==> config.mk <==
export PLATFORM = ihp-sg13g2
export DESIGN_NAME = rca_byte_seq
export DESIGN_NICKNAME = d
export VERILOG_FILES = /design/src/rtl/rca_byte_seq.sv
export SDC_FILE = /design/constraint.sdc
export NUM_CORES = 1
export LEC_CHECK = 0
export BUFFER_PORTS_ARGS = -buffer_cell sg13g2_buf_2
export CORE_UTILIZATION = 50
export DETAILED_ROUTE_END_ITERATION = 8
export GPL_TIMING_DRIVEN = 0
export MAX_ROUTING_LAYER = Metal4
export PLACE_DENSITY = 0.77
export SKIP_LAST_GASP = 1
export SYNTH_ARGS = -nofsm -noshare
export SYNTH_HDL_FRONTEND = slang
export SYNTH_SLANG_ARGS = --single-unit
==> constraint.sdc <==
create_clock -name CLK -period 3.26 [get_ports CLK]
set_input_delay 0.652 -clock CLK [delete_from_list [all_inputs] [get_ports CLK]]
set_output_delay 0.652 -clock CLK [all_outputs]
set_load 0.02 [all_outputs]
==> src/rtl/rca_byte_seq.sv <==
// rca_byte_seq
//   Byte-serial operand sequencer and result collector for an external
//   8-bit ripple adder. A W-bit (W = 8*NBYTES) add is broken into NBYTES
//   byte steps; each step presents one byte of each operand plus the
//   running carry to the adder. It then captures the 9-bit sum and chains
//   the adder's carry-out into the next step.
//
// Parameters
//   NBYTES   number of operand bytes (>= 2), W = 8*NBYTES
//
// Ports
//   CLK      in   1     sole clock, rising edge
//   RST      in   1     asynchronous, active-high reset
//   IN_VLD   in   1     operand request valid
//   IN_RDY   out  1     block can accept operands (IDLE only)
//   A, B     in   W     operands
//   C        in   1     initial carry-in
//   SUB      in   1     subtract request (only with RCA_SUB_EN)
//   OUT_VLD  out  1     result valid (DONE only)
//   OUT_RDY  in   1     consumer accepts result
//   S        out  W+1   result, carry-out in MSB
//   ADD_A    out  8     operand A byte to the adder
//   ADD_B    out  8     operand B byte to the adder
//   ADD_C    out  1     carry to the adder
//   ADD_S    in   9     adder sum, ADD_S[8] = carry-out
//
// Configuration
//   RCA_SUB_EN  when defined, adds port SUB. With SUB=1 the B bytes are
//               inverted and the initial carry is forced to 1, so that
//               S = A - B mod 2^W and S[W] = 1 means "no borrow".

module rca_byte_seq #(
  parameter int NBYTES = 4
) (
  input  logic                CLK,
  input  logic                RST,
  input  logic                IN_VLD,
  output logic                IN_RDY,
  input  logic [8*NBYTES-1:0] A,
  input  logic [8*NBYTES-1:0] B,
  input  logic                C,
`ifdef RCA_SUB_EN
  input  logic                SUB,
`endif
  output logic                OUT_VLD,
  input  logic                OUT_RDY,
  output logic [8*NBYTES:0]   S,
  output logic [7:0]          ADD_A,
  output logic [7:0]          ADD_B,
  output logic                ADD_C,
  input  logic [8:0]          ADD_S
);

  localparam int W  = 8 * NBYTES;
  localparam int KW = $clog2(NBYTES);

  typedef enum logic [1:0] {
    IDLE = 2'd0,
    RUN  = 2'd1,
    DONE = 2'd2
  } state_t;

  state_t          state_q;
  logic [KW-1:0]   k_q;
  logic            carry_q;
  logic [W-1:0]    a_q;
  logic [W-1:0]    b_q;
  logic [W:0]      s_q;
  logic            inRdy_q;
  logic            outVld_q;
`ifdef RCA_SUB_EN
  logic            sub_q;
`endif

  // Bit offset of the current byte: k*8, built by concatenation so the
  // select index needs no multiplier and has no width surprises.
  logic [KW+2:0]   bitOff;
  assign bitOff = {k_q, 3'b000};

  assign IN_RDY  = inRdy_q;
  assign OUT_VLD = outVld_q;
  assign S       = s_q;

  // Adder operand mux. This has to be combinational from the registers,
  // because the adder's sum for byte k is captured on the same edge.
  // Outside RUN the adder inputs are parked at zero.
  always_comb begin
    ADD_A = 8'h00;
    ADD_B = 8'h00;
    ADD_C = 1'b0;
    if (state_q == RUN) begin
      ADD_A = a_q[bitOff +: 8];
`ifdef RCA_SUB_EN
      ADD_B = sub_q ? ~b_q[bitOff +: 8] : b_q[bitOff +: 8];
`else
      ADD_B = b_q[bitOff +: 8];
`endif
      ADD_C = carry_q;
    end
  end

  // Sequencer FSM: accepts operands in IDLE and walks the bytes in RUN.
  // It then holds the result in DONE until the consumer takes it.
  // IN_RDY and OUT_VLD are kept as their own flops so that they change
  // together with the state.
  always_ff @(posedge CLK or posedge RST) begin
    if (RST) begin
      state_q  <= IDLE;
      k_q      <= '0;
      carry_q  <= 1'b0;
      a_q      <= '0;
      b_q      <= '0;
      s_q      <= '0;
      inRdy_q  <= 1'b1;
      outVld_q <= 1'b0;
`ifdef RCA_SUB_EN
      sub_q    <= 1'b0;
`endif
    end else begin
      case (state_q)
        IDLE: begin
          if (IN_VLD) begin
            a_q     <= A;
            b_q     <= B;
            s_q     <= '0;
            k_q     <= '0;
            inRdy_q <= 1'b0;
            state_q <= RUN;
`ifdef RCA_SUB_EN
            sub_q   <= SUB;
            // Two's-complement subtract: invert B and add one through
            // the initial carry. In this case the caller's C is ignored.
            carry_q <= SUB ? 1'b1 : C;
`else
            carry_q <= C;
`endif
          end
        end

        RUN: begin
          s_q[bitOff +: 8] <= ADD_S[7:0];
          carry_q          <= ADD_S[8];
          if (k_q == KW'(NBYTES - 1)) begin
            // The final carry-out becomes the MSB of the wide result.
            s_q[W]   <= ADD_S[8];
            k_q      <= '0;
            outVld_q <= 1'b1;
            state_q  <= DONE;
          end else begin
            k_q <= k_q + 1'b1;
          end
        end

        DONE: begin
          if (OUT_RDY) begin
            outVld_q <= 1'b0;
            inRdy_q  <= 1'b1;
            state_q  <= IDLE;
          end
        end

        default: begin
          outVld_q <= 1'b0;
          inRdy_q  <= 1'b1;
          state_q  <= IDLE;
        end
      endcase
    end
  end

endmodule

Word-level counts from Yosys, hierarchy flattened
Index checks and enable logic that the tools add are counted.

cells by class
  reductions and logical operators = 7
  bitwise operators = 2
  muxes and demuxes = 22
  add/sub/neg operators = 2
  magnitude comparators = 0
  div/mod/pow operators = 0
  equal/unequal tests = 6
  multiply operators = 0
  shift operators = 4

operator list
  cell                      count
  $pmux W33 S2              1
  $shiftx A32 B6 Y8         2
  $bwmux W33                1
  $mux W33                  1
  $shift A8 B7 Y33 const A  1
  $shiftx A8 B7 Y33         1
  $mux W8                   2
  $mux W2                   5
  $reduce_and A3 Y1         3
  $mux W1                   7
  $neg A5 Y7                1
  $pmux W1 S3               2
  $pmux W2 S3               1
  $eq A2 B2 Y1 const B      2
  $ne A2 B2 Y1 const B      2
  $pmux W2 S2               1
  $reduce_and A2 Y1         2
  $add A2 B1 Y2 const B     1
  $eq A2 B1 Y1 const B      1
  $logic_not A2 Y1          1
  $ne A2 B1 Y1 const B      1
  $not A1 Y1                2
  $pmux W1 S2               1
  $reduce_bool A2 Y1        1

storage, ports and cells
  word-level logic and storage cells = 51
  RAM bits = 0
  bits in latches = 0
  flip-flop bits (word level) = 104
  ROM bits = 0
  bits of input ports = 78
  memories = 0
  output and inout port bits = 52

Logic depth before layout (Yosys ltp)
Gate-level depths: netlist of run 1.

  depth in word-level cells = 5
  mapped depth = 6
  mapped depth without buffers = 3

Least setup slack after synthesis of run 1
OpenSTA, ideal clock, no wires.

  path type = register to output
  start point = reg k_q[0]
  end point = out ADD_A[4]
  cell stages (with the launch flop) = 6
  data arrival time = 843 ps
  path slack = 1765 ps
  cell sequence = dfrbpq_1 > buf_4 > buf_8 > buf_4 > mux4_1 > and2_1

between the ends
  word-level cells in the longest chain between the ends = 2

ends and longest elaborated chain
  element                 line  RTL
  start, declared         64    logic [KW-1:0] k_q;
  start signal, assigned  150   k_q <= k_q + 1'b1;
  $shiftx A32 B6 Y8       92    ADD_A = a_q[bitOff +: 8];
  $mux W8                 91    if (state_q == RUN) begin
  end, declared           48    output logic [7:0] ADD_A,

Every way passes these cells.

Worst setup path after layout of run 1
  start point = reg state_q[0]
  end point = out ADD_A[6]

between the ends
  word-level cells in the longest chain between the ends = 2

ends and longest elaborated chain
  element                 line  RTL
  start, declared         63    state_t state_q;
  start signal, assigned  108   state_q <= IDLE;
  start signal, assigned  128   state_q <= RUN;
  start signal, assigned  148   state_q <= DONE;
  $eq A2 B1 Y1            91
  $mux W8                 91

Every way passes these cells.

==> flow_results.org, run 1 <==
** Worst setup path
- Worst reg2reg endpoint :: b_q[15]
- Critical path required time :: ~2.6 ns
- Category of the worst setup path launch point :: register
- The critical path starts at state_q[0].
- The setup path with the least slack is of type reg2out.
- STA puts the critical path data arrival time at between 2 and 2.5 ns.
- Setup slack on the worst reg-to-reg path comes out at 1.22 ns.
- R2R cell count :: 9
- Reg-to-reg startpoint :: state_q[1]
- Crit Path Max Fanout :: 8
- Element type at the critical path end :: output port
- The most critical setup path has its endpoint at ADD_A[6].

** Timing
- Final Max Slew Viols :: 0
- Max-fanout violation count :: 1
- Setup repair after global routing left no endpoint under its margin.
- Of the available clock period, the critical path in the final layout requires 0.854.
- Final Hold Violating Endpoints :: 0
- Final period demand of the worst path :: ~2.8 ns
- Worst rel slew slack :: 0.816
- Derived from the worst setup path, the maximum achievable clock frequency is ~360 MHz.
- Slew @ Worst Pin :: around 0.46 ns
- Setup violations remaining at the end of the flow were counted as 0.
- Clock skew on the completed layout was measured at 0.00305 ns.
- Setup tns final :: 0 ns

** GRT
- The initial antenna violation count was 0.
- The first global-routing pass estimated roughly 28 mm of wire.
- After global routing the overflow that remains totals 0.
- Entering global routing, the biggest net connects 17 pins.
- Number of global-route vias before repair :: about 3600
- In the global route stage, overall resource usage came out at 0.125.

** Logic synthesis
- Fraction of post-synthesis cell area in the top cell type by area :: 0.582
- Counting flops and latches in the post-synthesis netlist gives about 100.
- Dominant cell by count in the synthesized netlist :: sg13g2_dfrbpq_1
- Predominant post-synthesis flop cell :: sg13g2_dfrbpq_1
- Largest area contributor in the synthesized netlist :: sg13g2_dfrbpq_1
- The commonest cells after synthesis are 104 x sg13g2_dfrbpq_1, 59 x sg13g2_mux2_1, 33 x sg13g2_a21o_1, 33 x sg13g2_and3_1, 19 x sg13g2_and2_1.
- The synthesized netlist contains 25 unique library cells.
- When the netlist entered floorplanning its net count stood at a little over 400.
- Sequential element share of the synthesized area :: 0.582
- Cell area after technology mapping :: around 8800 sq um
- Sorting the synthesized cells by area gives the leading types as sg13g2_dfrbpq_1 58%, sg13g2_mux2_1 12%, sg13g2_mux4_1 7.0%.
- For this run, the number of Yosys warnings is 1.
- Synthesis produced 329 cells.
- A synthesized cell averages about 27 sq um.

** CTS
- After clock tree synthesis, the setup repair step added 0 buffers.
- The clock tree synthesis step divided the H-tree into 4 levels.
- Clock root buffer master :: sg13g2_buf_4
- Clk buf depth :: 2
- The clock reaches the later pin of the worst-skew pair after 0.33 ns.
- Total clock sinks :: 104
- TritonCTS built the clock tree.
- Clock slew at reported path FFs :: around 0.04 ns
- Number of gates given a new drive strength after cts :: 0
- Buffers inserted during clock tree synthesis total 17.
- Buffers inserted to repair hold after CTS numbered 0.

** Floorplan
- The initialized floorplan defines 34 standard-cell rows.
- Number of tap cells inserted :: 0
- In this run the horizontal extent of the chip is 167 um.
- Area of the core :: ~17000 sq um
- The die covers 28000 sq um.
- Vertical die dimension :: about 170 um
- Effective utilization at floorplan :: 0.516
- For this design the top-level I/O count stands at 130.

** Detailed routing
- Count of antenna-violating nets left after detailed routing :: 0
- Dividing the detail-routed wire length by the instance count gives 34.9 um.
- Summed over all nets, wire length on Metal4 after detailed routing comes to about 600 um.
- After detailed routing, the number of vias per cell comes to roughly 6.1.
- Wires add up to between 15 and 20 mm.
- Summed over all nets, wire length on Metal3 after detailed routing comes to 8.35 mm.
- 1st-pass router iterations :: 4
- Number of vias in the routed layout :: ~3200
- Metal2 layer wirelength in the final routing :: approximately 9.3 mm
- DRC errors left :: 0
- The first routing iteration left between 150 and 200 violations.

** Finish
- Sequential cell area in the final layout :: just over 5000 sq um
- After filler insertion, the fill cell instance count of the layout stands at ~820.
- The number of antenna diodes in the final layout is 0.
- Area occupied by multi-input gates :: roughly 3100 sq um
- The final layout contains between 500 and 600 nets.
- In the final layout, the share of cells above drive strength 1 is 0.342.
- Area added between synthesis and finish :: 21.6%

** Place
- At the end of routability-driven placement, the weighted congestion stood at 0.682.
- During placement, the flow inserted port buffers numbering about 130.
- Final HPWL from detailed placement :: between 10 and 15 mm

** Power and ir drop
- Peak supply drop :: 0.00474 V
- Total power consumption of the routed design :: approximately 5.4 mW
- The analysis attributes to cell leakage a power of roughly 480 nW.
- Dividing total power by cell area gives a power density of approximately 510 nW/um^2.

** Flow run
- The tool flagged a number of max-cap violations equal to 0.

** Min path
- Cell count of the worst hold path :: 1
- In this run the worst hold path is classified as reg2reg.

** Run status
- Result of the run :: finished, violations left
- The checks that failed: fanout limit.
==> registers in the layout, indices dropped and copies added (netlist names) <==
name / flops
carry_q: 1
OUT_VLD: 1
IN_RDY: 1
S: 33
state_q: 2
b_q: 32
a_q: 32
k_q: 2
==> routing by layer <==
metal,share of wire,GRT usage
Metal3,0.46,0.143
Metal5,0,-
Metal4,0.033,0.00114
Metal2,0.51,0.224
==> worst min-delay path by stage <==
stage | start | endpoint | slack (ns)
after floorplan | b_q[20] | b_q[20] | 0.30
after global placement | S[0] | S[0] | 0.30
after detailed placement | S[23] | S[23] | 0.30
after CTS | S[30] | S[30] | 0.31
after global routing | S[29] | S[29] | 0.32
final | S[29] | S[29] | 0.31
==> cell families (layout without fill, tap and decap cells) <==
kind of cell,count (synthesis),after routing,synth area share
DFF,104,104,0.582
and+or+nand+nor,65,65,0.0818
AOI/OAI and AO/OA,50,50,0.0669
buffers and inverters,30,224,0.0667
muxes,80,80,0.203
==> stage by stage <==
| step | area (sq um) | worst slack (ns) | instances | hold slack [ns] | utilization |
|---|---|---|---|---|---|
| after floorplan | 8760 | 0.612 | 329 | 0.298 | - |
| after global placement | 9930 | -0.0129 | 458 | 0.297 | 0.585 |
| after detailed placement | 10200 | 0.827 | 498 | 0.303 | 0.603 |
| after CTS | 10700 | 0.438 | 523 | 0.314 | 0.628 |
| after global routing | 10700 | 0.304 | 523 | 0.323 | 0.628 |
| final | 10700 | 0.475 | 523 | 0.310 | 0.628 |
==> layout make-up <==
cell class	count	area share
clock inverter	8	0.00409
clock buffer	17	0.0368
timing repair buffer	169	0.137
buffer	25	0.0521
sequential	104	0.478
multi-input combinational	195	0.289
inverter	5	0.00272
==> power breakdown <==
group	total, mW	internal, mW	switching [mW]
Combinational	1.96	1.11	0.855
Clock	0.690	0.378	0.312
Sequential	2.74	2.54	0.204
Total	5.40	4.02	1.37
==> layout by cell type (no fill, tap or decap), types with 2 or more instances in the layout <==
cell / instances
sg13g2_a21o_1: 33
sg13g2_a21oi_1: 2
sg13g2_a22oi_1: 7
sg13g2_and2_1: 19
sg13g2_and3_1: 33
sg13g2_buf_1: 43
sg13g2_buf_16: 7
sg13g2_buf_2: 136
sg13g2_buf_4: 5
sg13g2_buf_8: 20
sg13g2_dfrbpq_1: 104
sg13g2_inv_1: 12
sg13g2_mux2_1: 59
sg13g2_mux2_2: 5
sg13g2_mux4_1: 16
sg13g2_nor2_1: 3
sg13g2_nor2b_1: 2
sg13g2_nor2b_2: 3
sg13g2_o21ai_1: 8
==> critical path, cell delays in order (launching register included) <==
cell and delay, ns:
sg13g2_dfrbpq_1 0.20, sg13g2_buf_8 0.08, sg13g2_buf_1 0.15, sg13g2_nor2b_1 0.16
sg13g2_buf_2 0.11, sg13g2_buf_1 0.15, sg13g2_buf_4 0.14, sg13g2_buf_1 0.20
sg13g2_buf_8 0.13, sg13g2_buf_1 0.20, sg13g2_and2_1 0.15, sg13g2_buf_2 0.11
No activity file was read; power rests on OpenSTA's default activity.
==> run 2: changes to the inputs <==
Settings changed: REMOVE_ABC_BUFFERS set to 1.
Clock period 3.26 ns to 3.54 ns, I/O delays scaled along.
==> run 2 against run 1 <==
The run still ends with fanout limit unresolved. Sequential power fell by 7.7%. Die area unchanged. Setup slack better by 0.70 ns. Sequential share of layout area increased by 2.2 points. Clock power down 8.6%. Non-clock buffer count down 12. Clock-buffer cell count did not move. Critical endpoint is now ADD_B[6]. Largest power group unchanged.
==> flow_results.org, run 2 (same netlist as run 1, synthesis figures left out) <==
** Worst setup path
- In this run the worst path has a maximum fanout of 8.
- For the worst flop-to-flop path, the logic depth is 7.
- In this run the register-to-register setup slack is 1.88 ns.
- In this run the critical register-to-register path is captured at S[20].
- In this design, the stage delay of the slowest critical-path cell is roughly 0.24 ns.
- Worst setup path class :: reg2out
- Category of the worst setup path launch point :: register
- Element type at the critical path end :: output port
- Start point of the critical path :: state_q[0]
- For this design, the slowest cell found on the critical path is sg13g2_buf_1.
- The signal on the critical path passes through buf_1 > nor2b_1 > buf_1 > buf_1 > buf_1 > and2_1 > buf_2.
- STA puts the critical path data required time at about 2.8 ns.
- Arrival time worst endpoint :: approximately 1.7 ns
- Reg-to-reg startpoint :: state_q[0]
- End of the critical path :: ADD_B[6]
- The most numerous cell type found on the critical path is sg13g2_buf_1.

** Power and ir drop
- Dividing total power by cell area gives a power density of 467 nW/um^2.
- In this run the static leakage power is between 400 and 500 nW.
- VDD sags by at most about 0.0039 V.

** CTS
- In this run, post-CTS hold repair placed 0 buffers.
- CTS H-Tree Depth :: 4
- In this run, CTS created clock tree buffers numbering 17.
- Number of gates given a new drive strength after cts :: 0
- After clock tree synthesis, the clock-pin slew on the worst setup and hold paths is ~0.040 ns.
- After clock tree synthesis, the setup repair step added 0 buffers.
- Clock tree synthesis selected as its root buffer the cell sg13g2_buf_4.
- Clk buf depth :: 2
- TritonCTS clock tree :: done
- Total clock sinks :: ~100
- The clock reaches the later pin of the worst-skew pair after 0.34 ns.

** Run status
- The checks that failed: fanout limit.
- Result of the run :: finished, violations left

** GRT
- The number of global-route vias before repair is 3581.
- Across every metal layer, demand over resource in global routing totals 0.119.
- Final global-route overflow total :: 0
- Entering global routing, the biggest net connects 17 pins.
- The initial antenna violation count came to 0.
- Wire length of the first global-routing pass :: 26.6 mm

** Min path
- Along the worst hold path, the cell count comes to 1.
- The path class of the tightest hold or removal check is reg2reg.

** Timing
- Setup repair after global routing left no endpoint under its margin.
- Final period demand of the worst path :: roughly 2.4 ns
- The tightest hold path in the finished design has a slack of between 0.3 and 0.4 ns.
- The count of final max-slew check failures is 0.
- Final worst path period share :: 0.669
- Max-fanout violation count :: 1
- Setup Viol. Count Final :: 0
- For the pin with the worst max-slew slack, the measured transition is 0.375 ns.
- The worst pin sits at a relative slew slack of 0.851.
- The final hold violation count is 0.
- Peak clock frequency supported by timing :: about 420 MHz
- Setup tns final :: 0 ns
- Across the routed clock network, the largest skew measured is 0.00730 ns.

** Floorplan
- The floorplan step defined a core boundary enclosing around 17000 sq um.
- Top-Level Pins :: 130
- In this run the core area contains 34 standard-cell rows.
- The flow inserted 0 tap cells.
- Effective utilization at floorplan :: 0.516
- The floorplan step set the die width to ~170 um.
- The die is between 150 and 200 um tall.
- Total Die Area :: ~28000 sq um

** Finish
- Share of post-route cells with drive strength above 1 :: 0.307
- The library cell used most frequently in the layout, excluding fill and tap cells, is sg13g2_buf_2.
- The filler cells instantiated in the layout total 840.
- The repair_antennas step left the layout with diodes totalling 0.
- The area growth from synthesis to layout is 16.4%.
- The register with the most flip-flops in the layout has 33 of them.
- Non-Filler Cell Area, Final :: between 10000 and 15000 sq um
- Number of nets in the layout :: 583
- The library cells used most frequently in the layout, excluding fill and tap cells, are 129 x sg13g2_buf_2, 104 x sg13g2_dfrbpq_1, 59 x sg13g2_mux2_1, 53 x sg13g2_buf_1.

** Place
- Port bufs :: between 100 and 150
- Last weighted congestion value of the routability-driven placer :: 0.696
- Final HPWL from detailed placement :: around 14 mm
- After detailed placement, the total cell area comes to between 9000 and 10000 sq um.

** Detailed routing
- Count of antenna-violating nets left after detailed routing :: 0
- Before antenna repair, the detailed router went through 4 iterations.
- After detailed routing, the number of remaining DRC violations is 0.
- Number of vias in the routed layout :: about 3200
- In this run, the number of DRC markers left after iteration 0 of detailed routing was around 130.
- After detailed routing, the number of vias per cell comes to 6.21.
- After detailed routing, the average wire length per cell comes to about 34 um.
- Wires add up to roughly 17 mm.

** Flow run
- Max-capacitance violation count :: 0
-- run 2: routing by layer --
| metal | up-vias | wire length (um) | GRT usage |
|---|---|---|---|
| Metal1 | 1650 | - | - |
| Metal2 | 1488 | 8890 | 0.208 |
| Metal3 | 37 | 8240 | 0.142 |
| Metal4 | 0 | 231 | 0.000163 |
| Metal5 | - | 0 | - |
-- run 2: worst min-delay path by stage --
stage | from | endpoint | slack, ns
2_1_floorplan | a_q[10] | a_q[10] | 0.30
3_3_place_gp | S[5] | S[5] | 0.30
3_5_place_dp | S[2] | S[2] | 0.30
4_1_cts | S[2] | S[2] | 0.31
5_1_grt | S[2] | S[2] | 0.32
6_report | S[22] | S[22] | 0.31
-- run 2: critical path, delay by kind of cell (launching register included) --
family,cells,cell delay [ns]
buf+inv,5,0.88
simple gates,2,0.26
flops,1,0.19
-- run 2: final cells by class --
class | instances | area (sq um) | area share
clock buffer | 17 | 392 | 0.0384
clock inverter | 8 | 43.5 | 0.00427
inverter | 5 | 29.0 | 0.00285
multi-input combinational | 195 | 3080 | 0.302
sequential | 104 | 5090 | 0.500
timing repair buffer | 182 | 1550 | 0.152
-- run 2: stage by stage --
stage          power (mW)  cells  setup WS, ns  utilization
2_1_floorplan        3.60    304         0.836            -
3_5_place_dp         4.17    486          1.25        0.575
6_report             4.76    511          1.17        0.601
3_3_place_gp         4.08    433         0.196        0.553
5_1_grt              5.00    511          1.00        0.601
4_1_cts              4.80    511          1.13        0.601
-- run 2: power by group --
| group | internal [mW] | total, mW | switching (mW) |
|---|---|---|---|
| logic | 0.857 | 1.60 | 0.747 |
| clock network | 0.348 | 0.631 | 0.283 |
| registers | 2.34 | 2.53 | 0.186 |
| total | 3.54 | 4.76 | 1.22 |
